### src/rtl/interval_timer_bank_if.sv
// Controller-side bus for interval_timer_bank: timebase, per-channel strobes/intervals and status.
// Optional INTERVAL_TIMER_AUTO_RELOAD_EN adds the per-channel reload_mode lane.
interface interval_timer_bank_if #(
   parameter int CHANNELS = 4,
   parameter int WIDTH    = 8
);
   logic                      tick;
   logic                      hold;
   logic [CHANNELS-1:0]       start;
   logic [CHANNELS-1:0]       stop;
   logic [CHANNELS*WIDTH-1:0] load_val;
`ifdef INTERVAL_TIMER_AUTO_RELOAD_EN
   logic [CHANNELS-1:0]       reload_mode;
`endif
   logic [CHANNELS-1:0]       running;
   logic [CHANNELS-1:0]       expired;
   logic [CHANNELS*WIDTH-1:0] remaining;

   modport master (
      output tick, hold, start, stop, load_val,
`ifdef INTERVAL_TIMER_AUTO_RELOAD_EN
      output reload_mode,
`endif
      input  running, expired, remaining
   );

   modport slave (
      input  tick, hold, start, stop, load_val,
`ifdef INTERVAL_TIMER_AUTO_RELOAD_EN
      input  reload_mode,
`endif
      output running, expired, remaining
   );
endinterface

### src/rtl/interval_timer_bank.sv
// Bank of CHANNELS independent countdown timers sharing one edge-detected tick.
// Define INTERVAL_TIMER_AUTO_RELOAD_EN to enable per-channel periodic reload on expiry.
module interval_timer_bank #(
   parameter int CHANNELS = 4,
   parameter int WIDTH    = 8
) (
   input  logic                  clk,
   input  logic                  reset_n,
   interval_timer_bank_if.slave  bus
);
   typedef enum logic {IDLE, RUN} state_t;

   localparam logic [WIDTH-1:0] ONE  = WIDTH'(1);
   localparam logic [WIDTH-1:0] ZERO = '0;

   logic                      tick_q_reg;
   logic                      tick_rise;
   logic [CHANNELS-1:0]       running_w;
   logic [CHANNELS-1:0]       expired_w;
   logic [CHANNELS*WIDTH-1:0] remaining_w;

   // tick_q keeps tracking while hold is high, so an edge masked by hold is lost rather than deferred
   always_ff @(posedge clk or negedge reset_n) begin
      if (!reset_n) tick_q_reg <= 1'b0;
      else          tick_q_reg <= bus.tick;
   end

   assign tick_rise = bus.tick & ~tick_q_reg & ~bus.hold;

   genvar gi;
   generate
      for (gi = 0; gi < CHANNELS; gi++) begin : g_chan
         state_t           state_reg, state_next;
         logic [WIDTH-1:0] count_reg, count_next;
         logic             expired_reg, expired_next;
         logic [WIDTH-1:0] lv;
         logic             reload;

         assign lv = bus.load_val[gi*WIDTH +: WIDTH];
`ifdef INTERVAL_TIMER_AUTO_RELOAD_EN
         assign reload = bus.reload_mode[gi];
`else
         assign reload = 1'b0;
`endif

         always_ff @(posedge clk or negedge reset_n) begin
            if (!reset_n) begin
               state_reg   <= IDLE;
               count_reg   <= ZERO;
               expired_reg <= 1'b0;
            end else begin
               state_reg   <= state_next;
               count_reg   <= count_next;
               expired_reg <= expired_next;
            end
         end

         always_comb begin
            state_next   = state_reg;
            count_next   = count_reg;
            expired_next = 1'b0;
            if (bus.stop[gi]) begin
               state_next = IDLE;
               count_next = ZERO;
            end else if (bus.start[gi]) begin
               // a zero interval expires immediately without ever entering RUN
               if (lv != ZERO) begin
                  state_next = RUN;
                  count_next = lv;
               end else begin
                  state_next   = IDLE;
                  count_next   = ZERO;
                  expired_next = 1'b1;
               end
            end else if (state_reg == RUN && tick_rise) begin
               if (count_reg == ONE) begin
                  expired_next = 1'b1;
                  if (reload && lv != ZERO) begin
                     state_next = RUN;
                     count_next = lv;
                  end else begin
                     state_next = IDLE;
                     count_next = ZERO;
                  end
               end else begin
                  count_next = count_reg - ONE;
               end
            end
         end

         assign running_w[gi]                   = (state_reg == RUN);
         assign expired_w[gi]                   = expired_reg;
         assign remaining_w[gi*WIDTH +: WIDTH]  = count_reg;
      end
   endgenerate

   assign bus.running   = running_w;
   assign bus.expired   = expired_w;
   assign bus.remaining = remaining_w;
endmodule

### src/flat_wrapper.sv
// flat-port wrapper written by rule: the top's interface ports become plain ports
module interval_timer_bank_flat 
#(
   parameter int CHANNELS = 4,
   parameter int WIDTH    = 8
)
  (clk, reset_n, bus_tick, bus_hold, bus_start, bus_stop, bus_load_val, bus_running, bus_expired, bus_remaining);
  interval_timer_bank_if #(.CHANNELS(CHANNELS), .WIDTH(WIDTH)) bus_i ();
  input  logic clk;
  input  logic reset_n;
  input wire logic [$bits(bus_i.tick)-1:0] bus_tick;
  input wire logic [$bits(bus_i.hold)-1:0] bus_hold;
  input wire logic [$bits(bus_i.start)-1:0] bus_start;
  input wire logic [$bits(bus_i.stop)-1:0] bus_stop;
  input wire logic [$bits(bus_i.load_val)-1:0] bus_load_val;
  output wire logic [$bits(bus_i.running)-1:0] bus_running;
  output wire logic [$bits(bus_i.expired)-1:0] bus_expired;
  output wire logic [$bits(bus_i.remaining)-1:0] bus_remaining;
  assign bus_i.tick = bus_tick;
  assign bus_i.hold = bus_hold;
  assign bus_i.start = bus_start;
  assign bus_i.stop = bus_stop;
  assign bus_i.load_val = bus_load_val;
  assign bus_running = bus_i.running;
  assign bus_expired = bus_i.expired;
  assign bus_remaining = bus_i.remaining;
  interval_timer_bank #(.CHANNELS(CHANNELS), .WIDTH(WIDTH)) u_core (.clk(clk), .reset_n(reset_n), .bus(bus_i));
endmodule
### config.mk
export PLATFORM = asap7
export DESIGN_NAME = interval_timer_bank_flat
export DESIGN_NICKNAME = d
export VERILOG_FILES = /design/src/rtl/interval_timer_bank_if.sv /design/src/rtl/interval_timer_bank.sv /design/src/flat_wrapper.sv
export SDC_FILE = /design/constraint.sdc
export NUM_CORES = 1
export LEC_CHECK = 0
export BUFFER_PORTS_ARGS = -buffer_cell BUFx3_ASAP7_75t_R
export CAP_MARGIN = 10
export CORE_ASPECT_RATIO = 1.5
export CORE_MARGIN = 1
export CORE_UTILIZATION = 54
export CORNER = TC
export CTS_CLUSTER_DIAMETER = 25
export DETAILED_ROUTE_END_ITERATION = 10
export GPL_ROUTABILITY_DRIVEN = 0
export PLACE_DENSITY = 0.92
export REMOVE_ABC_BUFFERS = 1
export SYNTH_ARGS = -nofsm -noshare
export SYNTH_HDL_FRONTEND = slang
export SYNTH_SLANG_ARGS = --single-unit
export TNS_END_PERCENT = 10
### constraint.sdc
# times in ps, capacitances in fF
create_clock -name clk -period 300 [get_ports clk]
set_input_delay 15 -clock clk [delete_from_list [all_inputs] [get_ports clk]]
set_output_delay 15 -clock clk [all_outputs]
set_load 2 [all_outputs]
==> results of run 1 <==
cells by family after synthesis:
kind of cell / after synthesis / synth area share
other cells: 1 / 0.00107
buf+inv: 71 / 0.0892
simple gates: 112 / 0.264
xor+xnor: 9 / 0.0357
flops: 41 / 0.380
compound gates: 81 / 0.230
repair_timing:
action	4_1_cts	5_1_grt
endpoints found under the hold margin	77	2
hold buffers	53	2
setup endpoints to repair	0	0
area by class of cell:
class / count / area share
repair buffers: 138 / 0.202
clock inverters: 1 / 0.00131
flip-flops and latches: 41 / 0.279
tie cells: 41 / 0.0322
well taps: 78 / 0.0408
clock buffers: 7 / 0.0110
multi-input cells: 202 / 0.389
inverters: 56 / 0.0443
stage by stage:
step / util / cell area (um2) / setup WS (ps)
floorplan: - / 41.5 / 68.2
global placement: 0.684 / 51.0 / 63.5
detailed placement: 0.684 / 51.0 / 59.0
CTS: 0.746 / 55.5 / 53.4
global route: 0.748 / 55.7 / 46.4
finish: 0.748 / 55.7 / 52.8
layout by cell type, fill, tap and decap left out, types with 6 or more instances in the layout:
master	instances
BUFx3	83
BUFx2	61
INVx1	55
DFFASRHQNx1	41
TIEHIx1	41
AO21x1	31
AND2x2	20
AND3x1	20
OA211x2	16
NAND2x1	12
AND4x1	12
OR3x1	11
NOR2x1	11
AO32x1	10
XNOR2x2	8
OR4x1	7
OA21x2	7
OR2x2	6
OR5x1	6
final timing paths:
check	startpoint	end	slack (ps)	depth (start not counted)
min in group asynchronous	reset_n	u_core.g_chan[3].count_reg[3]$_DFFE_PN0P_	14	3
max reg2reg	u_core.tick_q_reg$_DFF_PN0_	u_core.g_chan[1].state_reg$_DFFE_PN0P_	53	4
max in group asynchronous	reset_n	u_core.g_chan[1].count_reg[5]$_DFFE_PN0P_	240	3
max	u_core.tick_q_reg$_DFF_PN0_	u_core.g_chan[1].state_reg$_DFFE_PN0P_	53	4
min	bus_tick	u_core.tick_q_reg$_DFF_PN0_	3	4
min reg2reg	u_core.g_chan[1].count_reg[7]$_DFFE_PN0P_	u_core.g_chan[1].count_reg[7]$_DFFE_PN0P_	79	2
synthesized netlist by cell type, drive strengths merged, types with 3 or more instances:
library cell,instances
AO32,10
AND5,7
AND2,20
NAND2,12
INV,56
OR2,6
OR4,7
AO222,3
AO21,31
AND3,20
OR3,11
BUF,15
AO221,3
AND4,12
XNOR2,9
OR5,6
OA21,7
OA31,4
DFFASRHQN,41
NOR2,11
OA211,16
power groups by stage:
| stage | Combinational, mW | Clock, mW | Sequential (mW) |
|---|---|---|---|
| floorplan | 0.0950 | 0 | 0.136 |
| global placement | 0.141 | 0 | 0.138 |
| detailed placement | 0.143 | 0 | 0.138 |
| CTS | 0.155 | 0.0874 | 0.134 |
| global route | 0.163 | 0.0930 | 0.135 |
| finish | 0.156 | 0.0871 | 0.134 |
layer usage:
layer / vias to the layer above / GRT usage
M1: 1421 / -
M2: 2016 / 0.213
M3: 342 / 0.255
M4: 64 / 0.0349
M5: 0 / 0.0459
M6: 0 / 0
M7: - / 0
tightest hold or removal path: cells and delay by family:
| family | cells | cell delay (ps) |
|---|---|---|
| buffers and inverters | 4 | 66 |
==> impl_metrics.tcl, run 1 <==
set metrics [dict create \
    critPathKind "reg -> reg" \
    design.portCount 84 \
    cts_setup_buffers 0 \
    drt_iter0_drc 84 \
    synth.top_cells.by_area "DFFASRHQNx1, AO21x1, INVx1, OA211x2, AND2x2" \
    regArea_um2 15.5 \
    setup_viol 0 \
    syn_area_um2 40.9 \
    final_cells 564 \
    dieArea_um2 115 \
    crit_fanout 9 \
    cts_max_level 2 \
    grt_pass1_wl_um 1680 \
    cp_slowest_stage_delay_ps 69 \
    seqPwrFrac 0.356 \
    drc_errors 0 \
    fmax_mhz 4050 \
    root_buffer "BUFx2" \
    ys_ff_latch 41 \
    p_sw_mw 0.142 \
    syn_to_final_growth_pct 36.2 \
    fillCellCount 384 \
    cts_buffers 5 \
    cp.arrival_ps 287 \
    drive_gt1_frac 0.442 \
    intPower_mw 0.236 \
    cts_tree "built" \
    synth_warnings 1 \
    clock_latency_ps 56 \
    via_count 3843 \
    path_delay_family "simple AND/OR/NAND/NOR gates" \
    place_inst 501 \
    clk_pin_slew_ps 39 \
    path_buf_inv 0 \
    required_ps 340 \
    grt.total_usage 0.113 \
    initial_core_util 0.549 \
    syn_inst 315 \
    hold_viol 0 \
    largest_reg_flops 32 \
    layout_min_cycle_time_ps 247 \
    ys_async_sr_fraction 1.00 \
    drtAntennaViolNets 0 \
    cts_sinks 41 \
    worstPathCellList "NAND2x1, OR3x1, OA31x2, OA211x2" \
    p_leak_nw 41.2 \
    hold_path_class "in -> reg" \
    ys.flop_type "DFFASRHQNx1" \
    worstSetupEndpointType "flop" \
    port_buffers 83 \
    hpwl_um 757 \
    total_power_mw 0.378 \
    comb_power_share 0.414 \
    critPathSlowestCell "DFFASRHQNx1" \
    skew_ps 6.03 \
    cap_violations 0 \
    grt_pass1_vias 3675 \
    cts_buffer_depth 2 \
    m4_length_um 126 \
    m2_length_um 285 \
    core_area_um2 74.5 \
    dr.pass1.iters 4 \
    grt_max_degree 42 \
    nets 529 \
    grt.overflow.total 0 \
    post-route-period-util 0.824 \
    maxSlewHeadroom 0.400 \
    powerDensity_nw_per_um2 6790 \
    die_x_um 9.10 \
    start_kind "flop" \
    switching_share 0.376 \
    wl_per_cell_um 1.83 \
    clkPwrFrac 0.230 \
    ys_seq_area_frac 0.380 \
    diodes 0 \
    fin_setup_tns_ps 0 \
    yosysTopAreaCellShare 0.380 \
    status "complete, no violations" \
    worst_pin_slew_ps 192 \
    multiInputGateArea_um2 21.7 \
    netlist.top_cell.by_area "DFFASRHQNx1" \
    avgSynthCellArea_um2 0.130 \
    routed_via_density 6.81 \
    maxUsedRoutingLayer "M5" \
    rsz0062_at_grt "false" \
    rows 39 \
    die_h_um 12.7 \
    slew_viol_final 0 \
    wl_m3_um 565 \
    peakVddDrop_v 0.00236 \
    drt-total-wl_um 1030 \
    ys_types 34 \
    whs_ps 3.37 \
    cts_resized 0 \
]
Note: power is estimated with default switching activity, not from simulation.
==> run 2: changes to the inputs <==
==> constraint.sdc (replaced) <==
# times in ps, capacitances in fF
create_clock -name clk -period 230 [get_ports clk]
set_input_delay 11.5 -clock clk [delete_from_list [all_inputs] [get_ports clk]]
set_output_delay 11.5 -clock clk [all_outputs]
set_load 2 [all_outputs]
==> run 2 against run 1 <==
Against the previous run:
- utilization rose by 3.2 points
- clock power rose by 29%
- critical path depth rose by 1
- clock-buffer cell count did not move
- register-to-register slack got worse by 51 ps
- cell area rose by 4.2%
- power rose by 34%
- worst hold slack improved by 1.0 ps
- combinational power rose by 43%
- critical endpoint is now u_core.g_chan[2].count_reg[7]$_DFFE_PN0P_
- largest power group unchanged
==> impl_metrics.tcl, run 2 (synthesized netlist as in run 1, its figures left out) <==
set metrics [dict create \
    grt_pass1_wl_um 1670 \
    drtAntennaViolNets 0 \
    wl_per_cell_um 1.78 \
    critPathKind "reg -> reg" \
    syn_to_final_growth_pct 41.9 \
    via_count 3953 \
    fin_setup_tns_ps 0 \
    required_ps 281 \
    rsz0062_at_grt "true" \
    r2r-end "u_core.g_chan[2].count_reg[7]$_DFFE_PN0P_" \
    r2r_start "u_core.tick_q_reg$_DFF_PN0_" \
    die_h_um 12.7 \
    clkPwrFrac 0.221 \
    peakVddDrop_v 0.00302 \
    hold_path_class "in -> reg" \
    p_sw_mw 0.187 \
    whs_ps 4.37 \
    wl_m3_um 581 \
    fmax_mhz 4380 \
    dieArea_um2 115 \
    start_kind "flop" \
    grt.overflow.total 0 \
    seqPwrFrac 0.337 \
    mostFrequentLayoutCells "BUFx3, BUFx2, INVx1" \
    die_x_um 9.10 \
    status "complete, no violations" \
    m4_length_um 105 \
    cp.arrival_ps 279 \
    p_leak_nw 44.8 \
    rr_worst_depth 5 \
    diodes 0 \
    mostFrequentLayoutCell "BUFx3" \
    cap_violations 0 \
    worst_pin_slew_ps 194 \
    routed_via_density 6.69 \
    grt_max_degree 42 \
    cts_tree "built" \
    grt_pass1_vias 3721 \
    grt.total_usage 0.113 \
    cts_max_level 2 \
    switching_share 0.370 \
    setup_viol 0 \
    clock_latency_ps 56 \
    intPower_mw 0.319 \
    setup_ws_ps 1.67 \
    final_cell_area_um2 58.0 \
    core_area_um2 74.5 \
    powerDensity_nw_per_um2 8720 \
    hpwl_um 779 \
    skew_ps 6.30 \
    placed_cell_area_um2 52.6 \
    drc_errors 0 \
    clk_pin_slew_ps 40 \
    final_core_util 0.779 \
    root_buffer "BUFx2" \
    rows 39 \
    port_buffers 83 \
    worstHoldEndpoint "u_core.g_chan[3].count_reg[2]$_DFFE_PN0P_" \
    cts_sinks 41 \
    r2r_slack_ps 2 \
    hold_viol 0 \
    drt-total-wl_um 1050 \
    cts_buffer_depth 2 \
    crit_fanout 7 \
    m2_length_um 313 \
    layout_min_cycle_time_ps 228 \
    hp-start "bus_load_val[26]" \
    comb_power_share 0.441 \
    slew_viol_final 0 \
    design.portCount 84 \
    nets 556 \
    largest_reg_flops 32 \
    maxSlewHeadroom 0.395 \
    drt_iter0_drc 75 \
    pre_cts_ws_ps 4.47 \
    worstSetupEndpointType "flop" \
    post-route-period-util 0.993 \
    dr.pass1.iters 4 \
    initial_core_util 0.549 \
    holdPathStages 4 \
    cts_buffers 5 \
    drive_gt1_frac 0.480 \
]
run 2: what timing repair did:
action                     in CTS  in global routing
hold endpoints to repair       78                  6
setup buffers                   0                  0
setup endpoints to repair       0                 13
hold buffers                   57                  6
gates resized for setup         0                  4
run 2: how the worst max path moves through the flow:
stage,from,endpoint,slack (ps),cells after the start
2_1_floorplan,u_core.g_chan[0].count_reg[1]$_DFFE_PN0P_,u_core.g_chan[0].count_reg[5]$_DFFE_PN0P_,-2,4
3_3_place_gp,u_core.tick_q_reg$_DFF_PN0_,u_core.g_chan[1].count_reg[7]$_DFFE_PN0P_,10,5
3_5_place_dp,u_core.g_chan[2].count_reg[2]$_DFFE_PN0P_,u_core.g_chan[2].count_reg[7]$_DFFE_PN0P_,4,4
4_1_cts,u_core.tick_q_reg$_DFF_PN0_,u_core.g_chan[3].state_reg$_DFFE_PN0P_,0.8,4
5_1_grt,u_core.tick_q_reg$_DFF_PN0_,u_core.g_chan[2].count_reg[7]$_DFFE_PN0P_,-2,5
6_report,u_core.tick_q_reg$_DFF_PN0_,u_core.g_chan[2].count_reg[7]$_DFFE_PN0P_,2,5
run 2: through the flow:
step | power (mW) | instances
2_1_floorplan | 0.301 | 340
3_3_place_gp | 0.375 | 520
3_5_place_dp | 0.378 | 520
4_1_cts | 0.503 | 585
5_1_grt | 0.522 | 591
6_report | 0.506 | 591
run 2: critical path: stages (launching register included):
cell and delay, ps:
DFFASRHQNx1 74, NAND2x2 18, OR3x1 39, BUFx3 28
OR3x1 29, AO32x1 32
run 2: power groups by stage:
stage / sequential [mW] / clock, mW / combinational, mW
floorplan: 0.177 / 0 / 0.124
global route: 0.172 / 0.119 / 0.231
detailed placement: 0.176 / 0 / 0.202
finish: 0.171 / 0.112 / 0.223
global placement: 0.175 / 0 / 0.200
CTS: 0.171 / 0.113 / 0.219
run 2: layout make-up:
class | count | area, um2
Sequential cell | 41 | 15.5
Timing Repair Buffer | 165 | 13.5
Clock inverter | 1 | 0.0729
Clock buffer | 7 | 0.612
Inverter | 56 | 2.46
Multi-Input combinational cell | 202 | 21.8
Fill cell | 352 | 16.5
Tie cell | 41 | 1.79
Tap cell | 78 | 2.27
run 2: routing by layer:
| metal | track usage | share of wire |
|---|---|---|
| M7 | 0 | 0 |
| M6 | 0 | 0 |
| M5 | 0.0409 | 0.048 |
| M4 | 0.0304 | 0.10 |
| M3 | 0.259 | 0.55 |
| M2 | 0.217 | 0.30 |
